[config.mk]
export PLATFORM = asap7
export DESIGN_NAME = glitch_filter
export DESIGN_NICKNAME = d
export VERILOG_FILES = /design/src/rtl/glitch_pkg.sv /design/src/rtl/glitch_filter_sync2.sv /design/src/rtl/glitch_filter.sv
export SDC_FILE = /design/constraint.sdc
export NUM_CORES = 1
export LEC_CHECK = 0
export BUFFER_PORTS_ARGS = -buffer_cell BUFx3_ASAP7_75t_R
export CORE_MARGIN = 2.5
export CORE_UTILIZATION = 40
export CORNER = TC
export CTS_CLUSTER_DIAMETER = 50
export DETAILED_ROUTE_END_ITERATION = 8
export PLACE_DENSITY = 0.7
export SYNTH_ARGS = -nofsm -noshare
export SYNTH_HDL_FRONTEND = slang
export SYNTH_SLANG_ARGS = --single-unit
[constraint.sdc]
# times in ps, capacitances in fF
create_clock -name clk -period 560 [get_ports clk]
set_clock_uncertainty 5 [all_clocks]
set_input_delay 112 -clock clk [delete_from_list [all_inputs] [get_ports clk]]
set_output_delay 112 -clock clk [all_outputs]
set_load 5 [all_outputs]
[src/rtl/glitch_pkg.sv]
// Shared constants for the glitch filter: FSM state encodings and parameter defaults.
package glitch_pkg;

  localparam logic [0:0] ST_STABLE  = 1'b0;
  localparam logic [0:0] ST_PENDING = 1'b1;

  localparam int DEF_STABLE_CYCLES = 3;
  localparam int DEF_CNT_W         = 8;

endpackage

[src/rtl/glitch_filter_sync2.sv]
// Two-flop synchronizer (module sync2) for a single asynchronous bit.
module sync2 #(
  parameter bit RESET_VAL = 1'b0
) (
  input  logic clk,
  input  logic rst,
  input  logic d,
  output logic q
);

  logic [1:0] stage_reg;

  always_ff @(posedge clk) begin
    if (rst) begin
      stage_reg <= {2{RESET_VAL}};
    end else begin
      stage_reg <= {stage_reg[0], d};
    end
  end

  assign q = stage_reg[1];

endmodule

[src/rtl/glitch_filter.sv]
// Glitch filter: synchronizes din and accepts a level change only after STABLE_CYCLES
// consecutive differing samples. Optional glitch_width output under macro GLITCH_WIDTH_EN.
module glitch_filter
  import glitch_pkg::*;
#(
  parameter int STABLE_CYCLES = DEF_STABLE_CYCLES,
  parameter int CNT_W         = DEF_CNT_W,
  parameter bit RESET_LEVEL   = 1'b0
) (
  input  logic             clk,
  input  logic             rst,
  input  logic             din,
  input  logic             clear_count,
  output logic             dout,
  output logic             glitch,
  output logic [CNT_W-1:0] glitch_count
`ifdef GLITCH_WIDTH_EN
  ,
  output logic [CNT_W-1:0] glitch_width
`endif
);

  localparam logic [CNT_W-1:0] RUN_LAST  = CNT_W'(STABLE_CYCLES - 1);
  localparam logic [CNT_W-1:0] COUNT_MAX = {CNT_W{1'b1}};

  logic             din_s;
  logic [0:0]       state_reg, state_next;
  logic [CNT_W-1:0] run_cnt_reg, run_cnt_next;
  logic             dout_reg, dout_next;
  logic             glitch_reg, glitch_next;
  logic [CNT_W-1:0] count_reg, count_next;

  sync2 #(
    .RESET_VAL(RESET_LEVEL)
  ) u_sync2 (
    .clk(clk),
    .rst(rst),
    .d  (din),
    .q  (din_s)
  );

  always_comb begin
    state_next   = state_reg;
    run_cnt_next = run_cnt_reg;
    dout_next    = dout_reg;
    glitch_next  = 1'b0;
    count_next   = count_reg;

    case (state_reg)
      ST_STABLE: begin
        if (din_s != dout_reg) begin
          state_next   = ST_PENDING;
          run_cnt_next = CNT_W'(1);
        end else begin
          run_cnt_next = '0;
        end
      end
      ST_PENDING: begin
        if (din_s == dout_reg) begin
          // Input fell back before the run completed: reject it as a glitch.
          glitch_next  = 1'b1;
          state_next   = ST_STABLE;
          run_cnt_next = '0;
        end else if (run_cnt_reg == RUN_LAST) begin
          dout_next    = din_s;
          state_next   = ST_STABLE;
          run_cnt_next = '0;
        end else begin
          run_cnt_next = run_cnt_reg + 1'b1;
        end
      end
      default: begin
        state_next   = ST_STABLE;
        run_cnt_next = '0;
      end
    endcase

    // A clear coinciding with a glitch restarts at 1 so that glitch is not lost.
    if (glitch_next) begin
      if (clear_count) begin
        count_next = CNT_W'(1);
      end else if (count_reg != COUNT_MAX) begin
        count_next = count_reg + 1'b1;
      end
    end else if (clear_count) begin
      count_next = '0;
    end
  end

  always_ff @(posedge clk) begin
    if (rst) begin
      state_reg   <= ST_STABLE;
      run_cnt_reg <= '0;
      dout_reg    <= RESET_LEVEL;
      glitch_reg  <= 1'b0;
      count_reg   <= '0;
    end else begin
      state_reg   <= state_next;
      run_cnt_reg <= run_cnt_next;
      dout_reg    <= dout_next;
      glitch_reg  <= glitch_next;
      count_reg   <= count_next;
    end
  end

`ifdef GLITCH_WIDTH_EN
  logic [CNT_W-1:0] width_reg;

  always_ff @(posedge clk) begin
    if (rst) begin
      width_reg <= '0;
    end else if (glitch_next) begin
      width_reg <= run_cnt_reg;
    end
  end

  assign glitch_width = width_reg;
`endif

  assign dout         = dout_reg;
  assign glitch       = glitch_reg;
  assign glitch_count = count_reg;

endmodule

After elaboration in Yosys (flattened, before gate mapping)
Cells that the tools add are included.

word-level totals
  memories = 0
  ROM bits = 0
  bits in latches = 0
  output and inout bits = 10
  input bits = 4
  word-level logic and storage cells = 32
  bits in writable memories = 0
  flip-flop bits (word level) = 21

cells by class
  muxes and demuxes = 14
  bitwise operators = 2
  $mul = 0
  shift operators = 0
  reductions and logical operators = 4
  add/sub/neg operators = 2
  order comparisons = 0
  div/mod/pow operators = 0
  equality and inequality tests = 4

operator list
  operator             count
  $mux 8               6
  $add 8x1->8 const B  2
  $pmux 8 s2           1
  $eq 8x2->1 const B   1
  $ne 8x8->1 const B   1
  $mux 1               6
  $reduce_bool 2->1    2
  $reduce_and 3->1     1
  $not 1->1            2
  $pmux 1 s2           1
  $reduce_and 2->1     1
  $eq 1x1->1           1
  $ne 1x1->1           1

Logic depth before layout (Yosys ltp)
Gate-level depths: netlist of run 1.

  depth after elaboration = 5
  gate-level depth with buffers = 6

Modules after synthesis
From an unflattened synthesis of run 1, not the netlist that was laid out.

second synthesis, totals
  cells, all modules = 106
  area total of the unflattened synthesis = 13.866 sq um

modules (own cells, without submodules)
  module         cells an instance  times used  area each (sq um)  seq. area each (sq um)
  glitch_filter  100                1           12.947             5.540
  sync2          6                  1           0.919              0.583

Worst setup path after synthesis of run 1
Ideal clock, no wire load.

  kind = register -> register
  start point = register count_reg[1], in the netlist glitch_count[1]
  end point = register count_reg[6], in the netlist glitch_count[6]
  cell stages (with the launch flop) = 6
  setup slack = 319.2 ps
  arrival time = 215.6 ps
  path buffers = 1
  cell sequence = DFFHQNx1 > BUFx6f > OR4x1 > OR5x1 > NAND2x1 > AND3x2

on the way
  cells in the longest elaborated chain, start to end = 4

RTL lines
  item                    line                  source
  start, declared         glitch_filter.sv:31   logic [CNT_W-1:0] count_reg, count_next;
  start signal, assigned  glitch_filter.sv:102  count_reg <= count_next;
  $add 8x1->8             glitch_filter.sv:83   count_next = count_reg + 1'b1;
  $mux 8                  glitch_filter.sv:82   end else if (count_reg != COUNT_MAX) begin
  $mux 8                  glitch_filter.sv:80   if (clear_count) begin
  $mux 8                  glitch_filter.sv:79   if (glitch_next) begin

Parallel ways exist; a longest one is shown, timed or not. The select of a mux whose other input is x is not followed.
A chain may end at the register's enable or synchronous reset.

Worst setup path after layout of run 1
  start point = register count_reg[0], in the netlist glitch_count[0]
  end point = output glitch_count[0]

RTL lines
  item           line                 source
  end, declared  glitch_filter.sv:16  output logic [CNT_W-1:0] glitch_count

No word-level cell between the ends.

==> summary.md, run 1 <==
| Metric | Value |
|---|---|
| Actual slew at the worst max-slew pin | 60.6 ps |
| # nets final | 123 |
| Max-cap violations | 0 |
| Depth of the worst register-to-register path | 4 |
| Worst setup slack for register-to-register paths | 307 ps |
| RSZ-0062 raised after global routing | false |
| Pin count of the biggest net entering global routing | 12 |
| Number of buffers added by the clock tree synthesis step | 3 |
| Sink of the worst hold path | u_sync2.stage_reg[1] |
| Switching share of total power | 22.2% |
| IR drop worst, VDD | 2720 uV |
| Post-synthesis cell count | 103 |
| Synth warn | 1 |
| Average wire per cell in the routed design | 1.36 um |
| Xor/xnor cell area share of the yosys netlist | 4.71% |
| Vias in the first global route | 807 |
| Total placed cells including tap cells | 154 |
| Max Fclk | 3310 MHz |
| Max Root-Sink Buffers | 2 |
| GRT Resource Usage Total | 2.26% |
| PnR Total Power | 0.0682 mW |
| Via-to-Cell Ratio | 5.34 |
| Detailed placement HPWL | 179 um |
| Post-synthesis sequential area ratio | 45.0% |
| Part of the total power dissipated in combinational logic | 4.2% |
| Max H-tree Level | 1 |
| Placeable core region | 31.2 sq um |
| Maximum fanout encountered on the critical timing path | 5 |
| Final Critical Period | 302 ps |
| Number of inserted diodes | 0 |
| Max-slew violations | 0 |
| Post-CTS repair timing setup buffer count | 0 |
| Nature of the critical path endpoint | primary output |
| LEAKAGE | 14.6 nW |
| Adder and majority gate portion of the synthesized area | 0% |
| Internal power component | 0.0530 mW |
| Synthesized-area fraction occupied by ao, oa, aoi and oai cells | 10.1% |
| Normalized max-slew margin | 81.0% |
| Portion of the clock cycle consumed by the worst path in the final layout | 54.0% |
| Worst path arrival time | 185 ps |
| Clk root buf | BUFx2_ASAP7_75t_R |
| Hold path cells | 1 |
| Worst r2r dst | glitch_count[6] |
| Post-synth net total | 107 |
| Number of standard cells in the final layout excluding fillers | 158 |
| Average size of a mapped cell | 0.132 sq um |
| First-pass iteration count of the detailed router | 2 |
| Setup TNS | 0 ps |
| Final Hold Vio Count | 0 |
| TritonCTS clock tree | done |
| Result of the run | complete, no violations |
| Vertical extent of the die | 10.8 um |
| Starting density of the core | 43.6% |
| Worst R2R Start | glitch_count[1] |
| Part of the total power dissipated in sequential elements | 65.7% |
| Total DRC errors in the routed layout | 0 |
| Required time at the worst-slack endpoint | 443 ps |
| Net switching component of the power | 0.0151 mW |
| Clock sink count | 21 |
| Start-to-end type of the worst setup path | reg -> out |
| Area Overhead vs Synth | 17.3% |
| Share of synthesized cell area in and, or, nand and nor gates | 34.4% |
| Detailed-route wire length | 215 um |
| Path category of the worst min-delay check | reg -> reg |
| Residual overflow from global routing | 0 |
| PostCTS Resize Cnt | 0 |
| Power per Cell Area | 4270 nW/um^2 |
| Cell area after synthesis | 13.6 sq um |
| Clk pwr share | 30.0% |
| Worst-skew pair later-pin latency | 47 ps |
| Number of buffer cells added on primary ports | 13 |
| Iteration-0 DRC Markers | 6 |
| Final GP Congestion | 0.440 |
| Number of filler instances in the final layout | 172 |
| CP Launch Type | flip-flop |
| Via count of the routed design | 844 |
| Antenna-violating nets left | 0 |
| Die width | 10.8 um |
| Number of cell rows | 20 |
| Wire length of the first global-routing pass | 353 um |
| Number of top-level pins | 14 |
| Post-synthesis cell type count | 24 |
| Setup violation total in the final timing report | 0 |
| Dominant combinational cell family by area after synthesis | simple AND/OR/NAND/NOR gates |
| Flop and latch count out of synthesis | 21 |
| Die Outline Area | 117 sq um |
| Share of layout cells above drive strength 1 | 31.4% |
| Clock-pin slew reported for the worst setup and hold paths after clock tree synthesis | 35 ps |
| Hold buffers post-CTS | 0 |
| Critical hold path startpoint | u_sync2.stage_reg[0] |
cell usage after synthesis, drive strengths merged:
| cell | count | share of area (%) |
|---|---|---|
| XOR2 | 3 | 3.5 |
| OR4 | 2 | 1.5 |
| OAI21 | 1 | 0.86 |
| AND4 | 2 | 1.5 |
| AND5 | 1 | 0.86 |
| OA21 | 4 | 3.0 |
| AO21 | 3 | 1.9 |
| BUF | 2 | 1.7 |
| AND2 | 6 | 3.9 |
| OR5 | 2 | 1.7 |
| OR3 | 3 | 1.9 |
| AO32 | 1 | 0.86 |
| AND3 | 12 | 7.8 |
| OR2 | 3 | 1.9 |
| INV | 13 | 4.2 |
| NOR3 | 2 | 2.4 |
| AOI21 | 2 | 1.7 |
| OA211 | 2 | 1.7 |
| NAND2 | 10 | 6.4 |
| DFFHQN | 21 | 45 |
| XNOR2 | 1 | 1.2 |
| NOR2 | 7 | 4.5 |
stage by stage:
| step | utilization [%] | worst slack, ps | hold slack (ps) | instance area [sq um] |
|---|---|---|---|---|
| finish | 51.2 | 258 | 42.5 | 16.0 |
| global route | 51.2 | 250 | 44.8 | 16.0 |
| CTS | 51.2 | 257 | 42.8 | 16.0 |
| floorplan | - | 319 | 42.7 | 13.6 |
| global placement | 50.3 | 304 | 44.6 | 15.7 |
| detailed placement | 50.3 | 301 | 43.6 | 15.7 |
worst max-delay path: stages, from the launching register on:
cell and delay [ps]:
DFFHQNx1_ASAP7_75t_R 75, INVx1_ASAP7_75t_R 32, BUFx3_ASAP7_75t_R 31
cell type report:
type	instances	area, sq um	area share (%)
clock buffers	4	0.292	1.82
inverters	13	0.569	3.56
multi-input cells	67	6.69	41.9
flip-flops and latches	21	6.12	38.3
well taps	40	1.17	7.30
repair buffers	13	1.14	7.12
worst max-delay path by stage:
stage	from	to	cells past startpoint
2_1_floorplan	glitch_count[1]	glitch_count[6]	5
3_3_place_gp	rst	run_cnt_reg[4]	5
3_5_place_dp	rst	run_cnt_reg[5]	5
4_1_cts	glitch_count[0]	glitch_count[0]	2
5_1_grt	glitch_count[0]	glitch_count[0]	2
6_report	glitch_count[0]	glitch_count[0]	2
per-layer routing:
| metal | GRT usage, % | part of all wire [%] | vias up | routed length (um) |
|---|---|---|---|---|
| M7 | 0 | 0 | - | 0 |
| M1 | - | - | 374 | - |
| M5 | 0.473 | 1.9 | 0 | 4 |
| M2 | 4.76 | 45 | 436 | 96 |
| M3 | 4.21 | 45 | 27 | 96 |
| M6 | 0 | 0 | 0 | 0 |
| M4 | 1.59 | 7.9 | 7 | 17 |
power by group through the flow:
| stage | Sequential (mW) | Combinational (mW) | Clock [mW] |
|---|---|---|---|
| 2_1_floorplan | 0.0468 | 0.00200 | 0 |
| 3_3_place_gp | 0.0468 | 0.00291 | 0 |
| 3_5_place_dp | 0.0468 | 0.00292 | 0 |
| 4_1_cts | 0.0448 | 0.00293 | 0.0208 |
| 5_1_grt | 0.0448 | 0.00305 | 0.0220 |
| 6_report | 0.0448 | 0.00289 | 0.0205 |
kinds of logic after synthesis:
kind of cell / after synthesis
buffers and inverters: 15
AND/OR/NAND/NOR: 50
flip-flops: 21
AO/OA/AOI/OAI: 13
XOR/XNOR: 4
layout by cell type (no fill, tap or decap), drive strengths merged:
cell type,instances
INV,13
OR4,2
AOI21,2
OA211,2
BUF,17
AO21,3
NAND2,10
AND2,6
NOR2,7
AO32,1
AND3,12
OR2,3
DFFHQN,21
XOR2,3
OAI21,1
NOR3,2
OA21,4
OR3,3
XNOR2,1
AND4,2
OR5,2
AND5,1
Note: power is estimated with default switching activity, not from simulation.
==> run 2: changes to the inputs <==
Clock period 560 ps to 280 ps, I/O delays scaled along.
==> run 2 against run 1 <==
  * Cell area is 1.6% higher
  * Worst hold slack worse by 34 ps
  * Clock-buffer cell count unchanged
  * Die area unchanged
  * Largest power group unchanged
  * Critical path type unchanged
  * Non-clock buffer count rose by 3
  * Combinational power rose by 120%
  * Largest cell class unchanged
  * Sequential share of layout area shrank 0.62 points
  * Routed wire length is 1.9% higher
  * Setup slack worse by 220 ps
==> summary.md, run 2 (synthesis results as in run 1) <==
| Metric | Value |
|---|---|
| Result of the run | complete, no violations |
| Final GP Congestion | 0.438 (-0.43%) |
| Portion of the clock cycle consumed by the worst path in the final layout | 87.4% |
| Via-to-Cell Ratio | 5.46 (+2.2%) |
| M3 layer wire length in the routed design | 95 um (-1.0%) |
| Nature of the critical path endpoint | primary output |
| Starting density of the core | 43.6% (unchanged) |
| Iteration-0 DRC Markers | 10 (+4) |
| TritonCTS clock tree | done |
| Vias in the first global route | 860 (+6.6%) |
| Register area | 6.12 sq um (unchanged) |
| Final Hold Vio Count | 0 (unchanged) |
| Number of standard cells in the final layout excluding fillers | 161 (+1.9%) |
| Critical-path cell list | BUFx3, INVx1, BUFx3 |
| Max Root-Sink Buffers | 2 (unchanged) |
| Hold buffers post-CTS | 0 (unchanged) |
| Share of layout cells above drive strength 1 | 33.1% (+1.7 points) |
| Post-CTS repair timing setup buffer count | 0 (unchanged) |
| Detailed placement HPWL | 179 um (about the same) |
| Number of filler instances in the final layout | 160 (-7.0%) |
| Residual overflow from global routing | 0 (unchanged) |
| CP max stage delay | 60 ps (-15 ps) |
| Part of the total power dissipated in combinational logic | 4.7% (+0.5 points) |
| CP delay by family, top | buffers and inverters |
| Total DRC errors in the routed layout | 0 (unchanged) |
| Detailed-route wire length | 219 um (+1.9%) |
| Pin count of the biggest net entering global routing | 12 (unchanged) |
| Die width | 10.8 um (unchanged) |
| Required time at the worst-slack endpoint | 219 ps (-224 ps) |
| CP Launch Type | flip-flop |
| Worst path bufs/invs | 3 (+1) |
| PostCTS Resize Cnt | 0 (unchanged) |
| Switching share of total power | 22.6% (+0.41 points) |
| Worst path slowest cell | DFFHQNx1_ASAP7_75t_R |
| Start-to-end type of the worst setup path | reg -> out |
| Area Overhead vs Synth | 19.3% |
| Crit path top cell by count | BUFx3_ASAP7_75t_R |
| Average wire per cell in the routed design | 1.36 um (about the same) |
| Clock sink count | 21 (unchanged) |
| Part of the total power dissipated in sequential elements | 65.0% (-0.7 points) |
| Wire length of the first global-routing pass | 368 um (+4.2%) |
| RSZ-0062 raised after global routing | false |
| Max H-tree Level | 1 (unchanged) |
| Max-cap violations | 0 (unchanged) |
| Number of buffers added by the clock tree synthesis step | 3 (unchanged) |
| Normalized max-slew margin | 83.1% (+2.0 points) |
| GRT Resource Usage Total | 2.31% (+0.052 points) |
| Number of buffer cells added on primary ports | 13 (unchanged) |
| Pre-CTS setup slack | 41.1 ps (-260 ps) |
| Placeable core region | 31.2 sq um (unchanged) |
| Die Outline Area | 117 sq um (unchanged) |
| Number of cell rows | 20 (unchanged) |
| Total placed cells including tap cells | 157 (+1.9%) |
| Routed length on M2 | 105 um (+9.4%) |
| Vertical extent of the die | 10.8 um (unchanged) |
| LEAKAGE | 15.2 nW (+4.0%) |
| Number of top-level pins | 14 (unchanged) |
| Via count of the routed design | 879 (+4.1%) |
| Detail Route M4 WL | 13 um (-24%) |
| Clk pwr share | 30.3% (+0.3 points) |
| Final instance area | 16.2 sq um (+1.6%) |
| Clk root buf | BUFx2_ASAP7_75t_R |
| Area occupied by multi-input gates | 6.69 sq um (unchanged) |
| Path category of the worst min-delay check | in -> reg |
| Setup violation total in the final timing report | 0 (unchanged) |
| Clock-pin slew reported for the worst setup and hold paths after clock tree synthesis | 36 ps (about the same) |
| First-pass iteration count of the detailed router | 2 (unchanged) |
| Power per Cell Area | 8450 nW/um^2 (+98%) |
| Actual slew at the worst max-slew pin | 54.1 ps (-6.53 ps) |
| Net switching component of the power | 0.0310 mW (+110%) |
| Worst path arrival time | 184 ps (about the same) |
| Internal power component | 0.106 mW (+100%) |
| Max-slew violations | 0 (unchanged) |
| Final worst setup slack | 35.2 ps (-223 ps) |
| Antenna-violating nets left | 0 (unchanged) |
| Worst-skew pair later-pin latency | 47 ps (about the same) |
| Leading cell types in the layout, fill and taps excluded | DFFHQNx1_ASAP7_75t_R (21), BUFx3_ASAP7_75t_R (16), INVx1_ASAP7_75t_R (13), AND3x1_ASAP7_75t_R (11), NAND2x1_ASAP7_75t_R (10) |
| Number of inserted diodes | 0 (unchanged) |
| Final Critical Period | 245 ps |
| IR drop worst, VDD | 5530 uV (+100%) |
| Placement-stage cell area | 16.0 sq um (+1.7%) |
| # nets final | 126 (+2.4%) |
| Maximum fanout encountered on the critical timing path | 4 (-1) |
| Max Fclk | 4080 MHz |
| Most common library cell in the layout ignoring fill and taps | DFFHQNx1_ASAP7_75t_R |
| Setup TNS | 0 ps (unchanged) |
==> run 2: changes by cell type in the layout (fill, tap and decap cells not counted) <==
cell / before / now
BUFx3_ASAP7_75t_R: 13 / 16
==> run 2: final cells by class <==
type                            instances  share of cell area (%)
Multi-Input combinational cell         67                    41.2
Sequential cell                        21                    37.7
Timing Repair Buffer                   16                    8.62
Tap cell                               40                    7.18
Inverter                               13                    3.50
Clock buffer                            4                    1.80
==> run 2: worst paths after layout <==
path                             start                   end  slack (ps)  cells after the start
setup / recovery       glitch_count[0]       glitch_count[0]          35                      3
hold / removal                     rst  u_sync2.stage_reg[1]           8                      2
setup reg to reg       glitch_count[2]       glitch_count[6]          41                      4
hold reg to reg   u_sync2.stage_reg[0]  u_sync2.stage_reg[1]          43                      1
==> run 2: power groups by stage <==
stage,Combinational [mW],Clock [mW],Sequential [mW]
finish,0.00645,0.0415,0.0893
global placement,0.00640,0,0.0933
global route,0.00681,0.0438,0.0893
detailed placement,0.00648,0,0.0933
CTS,0.00649,0.0418,0.0893
floorplan,0.00400,0,0.0935
==> run 2: per-stage QoR <==
stage               hold slack (ps)  total power [mW]  util (%)
finish                         8.17             0.137      52.1
global route                   8.33             0.140      52.1
CTS                            7.11             0.138      52.1
detailed placement             44.4            0.0998      51.1
global placement               43.7            0.0997      51.1
floorplan                      42.7            0.0975         -
==> run 2: layer usage <==
layer,GRT usage (%),part of all wire [%],vias to the layer above
M2,5.46,48,467
M4,1.10,5.9,7
M6,0,0,0
M1,-,-,380
M3,3.98,43,25
M5,0.778,1.8,0
M7,0,0,-
==> run 3: changes to the inputs <==
Settings changed: HOLD_SLACK_MARGIN from default to 10.0.
==> run 3 against run 2 <==
  * Critical path depth is the same
  * Via count increased by 0.11%
  * Routed wire length is 0.46% higher
  * Clock-buffer cell count did not move
  * Sequential cell count stayed put
  * Critical endpoint unchanged
  * Global-route usage stayed put
  * Clock power about the same
  * Largest power group unchanged
  * Total power rose by 0.17%
  * Largest cell class unchanged
  * Cell count increased by 0.62%
==> summary.md, run 3 (synthesis results as in run 1) <==
| Metric | Value |
|---|---|
| Number of inserted diodes | 0 (unchanged) |
| Vertical extent of the die | 10.8 um (unchanged) |
| Sink of the worst hold path | u_sync2.stage_reg[0] |
| Clock-pin slew reported for the worst setup and hold paths after clock tree synthesis | 36 ps (about the same) |
| Residual overflow from global routing | 0 (unchanged) |
| Final Hold Vio Count | 0 (unchanged) |
| Worst path bufs/invs | 3 (unchanged) |
| Actual slew at the worst max-slew pin | 54.1 ps (unchanged) |
| Maximum fanout encountered on the critical timing path | 4 (unchanged) |
| Max-cap violations | 0 (unchanged) |
| Number of buffer cells added on primary ports | 13 (unchanged) |
| Worst-skew pair later-pin latency | 47 ps (about the same) |
| Final GP Congestion | 0.438 (unchanged) |
| Wire length of the first global-routing pass | 367 um (-0.27%) |
| Clk root buf | BUFx2_ASAP7_75t_R |
| Post-CTS repair timing setup buffer count | 0 (unchanged) |
| # nets final | 127 (+0.79%) |
| Normalized max-slew margin | 83.1% (unchanged) |
| Final Critical Period | 245 ps (+0.00450 ps) |
| Nature of the critical path endpoint | primary output |
| Total DRC errors in the routed layout | 0 (unchanged) |
| Area Overhead vs Synth | 19.8% |
| Required time at the worst-slack endpoint | 219 ps (about the same) |
| Hold path cells | 2 (unchanged) |
| Worst setup slack for register-to-register paths | 41 ps (about the same) |
| Part of the total power dissipated in combinational logic | 4.9% (+0.2 points) |
| Routed length on M2 | 107 um (+1.9%) |
| Placement-stage cell area | 16.0 sq um (unchanged) |
| Fin util | 52.3% (+0.23 points) |
| Net switching component of the power | 0.0311 mW (+0.20%) |
| GRT Resource Usage Total | 2.31% (unchanged) |
| LEAKAGE | 15.2 nW (+0.45%) |
| Max H-tree Level | 1 (unchanged) |
| Via count of the routed design | 880 (+0.11%) |
| Share of layout cells above drive strength 1 | 33.6% (+0.55 points) |
| CP max stage delay | 60 ps (about the same) |
| Via-to-Cell Ratio | 5.43 (-0.50%) |
| Critical-path cell list | BUFx3, INVx1, BUFx3 |
| Die Outline Area | 117 sq um (unchanged) |
| Die width | 10.8 um (unchanged) |
| Depth of the worst register-to-register path | 4 (unchanged) |
| TritonCTS clock tree | done |
| Max Fclk | 4080 MHz (about the same) |
| Most common library cell in the layout ignoring fill and taps | DFFHQNx1_ASAP7_75t_R |
| CP delay by family, top | buffers and inverters |
| Clk pwr share | 30.2% (about the same) |
| Iteration-0 DRC Markers | 22 (+12) |
| Worst R2R Start | glitch_count[2] |
| PostCTS Resize Cnt | 0 (unchanged) |
| CP Launch Type | flip-flop |
| Max Root-Sink Buffers | 2 (unchanged) |
| M3 layer wire length in the routed design | 93 um (-2.1%) |
| First-pass iteration count of the detailed router | 2 (unchanged) |
| Clock sink count | 21 (unchanged) |
| Number of buffers added by the clock tree synthesis step | 3 (unchanged) |
| Detailed placement HPWL | 179 um (unchanged) |
| Worst slack on hold paths | 15.1 ps (+6.98 ps) |
| Part of the total power dissipated in sequential elements | 64.9% (about the same) |
| Detail Route M4 WL | 12 um (-7.7%) |
| Number of top-level pins | 14 (unchanged) |
| Placeable core region | 31.2 sq um (unchanged) |
| Starting density of the core | 43.6% (unchanged) |
| Worst path slowest cell | DFFHQNx1_ASAP7_75t_R |
| Max-slew violations | 0 (unchanged) |
| Result of the run | complete, no violations |
| Final instance area | 16.3 sq um (+0.45%) |
| Detailed-route wire length | 220 um (+0.46%) |
| Power per Cell Area | 8430 nW/um^2 (-0.28%) |
| Vias in the first global route | 866 (+0.70%) |
| Setup TNS | 0 ps (unchanged) |
| Average wire per cell in the routed design | 1.36 um (-0.16%) |
| Internal power component | 0.106 mW (+0.16%) |
| Number of cell rows | 20 (unchanged) |
| Switching share of total power | 22.6% (about the same) |
| Pin count of the biggest net entering global routing | 12 (unchanged) |
| Antenna-violating nets left | 0 (unchanged) |
| Worst path arrival time | 184 ps (about the same) |
| RSZ-0062 raised after global routing | false |
| Start-to-end type of the worst setup path | reg -> out |
| Portion of the clock cycle consumed by the worst path in the final layout | 87.4% (about the same) |
| IR drop worst, VDD | 5540 uV (about the same) |
| Path category of the worst min-delay check | in -> reg |
| Worst r2r dst | glitch_count[6] |
| Crit path top cell by count | BUFx3_ASAP7_75t_R |
| Setup violation total in the final timing report | 0 (unchanged) |
| Leading cell types in the layout, fill and taps excluded | DFFHQNx1_ASAP7_75t_R (21), BUFx3_ASAP7_75t_R (16), INVx1_ASAP7_75t_R (13), AND3x1_ASAP7_75t_R (11), NAND2x1_ASAP7_75t_R (10) |
| Critical hold path startpoint | din |
[run 3: changes by cell type in the layout (fill, tap and decap cells not counted), sizes merged]
| cell | delta |
|---|---|
| BUF | +1 |
[run 3: layer usage]
layer | up-vias | GRT usage (%) | part of all wire (%)
M1 | 382 | - | -
M2 | 466 | 5.52 | 49
M3 | 25 | 3.86 | 42
M4 | 7 | 1.03 | 5.5
M5 | 0 | 0.947 | 3.2
M6 | 0 | 0 | 0
M7 | - | 0 | 0
[run 3: how the worst max path moves through the flow]
stage                     slack, ps            start         endpoint  cells after the start
after floorplan                  39  glitch_count[1]  glitch_count[6]                      5
final                            35  glitch_count[0]  glitch_count[0]                      3
after global routing             27  glitch_count[0]  glitch_count[0]                      3
after detailed placement         41   run_cnt_reg[2]   run_cnt_reg[7]                      4
after CTS                        34  glitch_count[0]  glitch_count[0]                      3
after global placement           45   run_cnt_reg[2]   run_cnt_reg[7]                      4
[run 3: layout make-up]
class,count,area [sq um]
clock buffer,4,0.292
fill,158,14.9
sequential,21,6.12
timing repair buffer,17,1.47
inverter,13,0.569
multi-input combinational,67,6.69
tap,40,1.17
[run 3: power by group through the flow]
stage,sequential [mW],clock (mW),combinational (mW)
6_report,0.0893,0.0416,0.00668
5_1_grt,0.0893,0.0438,0.00707
3_5_place_dp,0.0933,0,0.00648
3_3_place_gp,0.0933,0,0.00640
2_1_floorplan,0.0935,0,0.00400
4_1_cts,0.0893,0.0418,0.00672
[run 3: stage by stage]
| stage | setup WS, ps | total power [mW] | std cells |
|---|---|---|---|
| after floorplan | 39.2 | 0.0975 | 103 |
| after CTS | 34.1 | 0.138 | 162 |
| final | 35.2 | 0.138 | 162 |
| after global placement | 44.9 | 0.0997 | 157 |
| after detailed placement | 41.1 | 0.0998 | 157 |
| after global routing | 27.5 | 0.140 | 162 |
[run 3: what timing repair did]
action	4_1_cts	5_1_grt
hold buffers	1	0
setup endpoints to repair	0	0
hold endpoints to repair	1	0
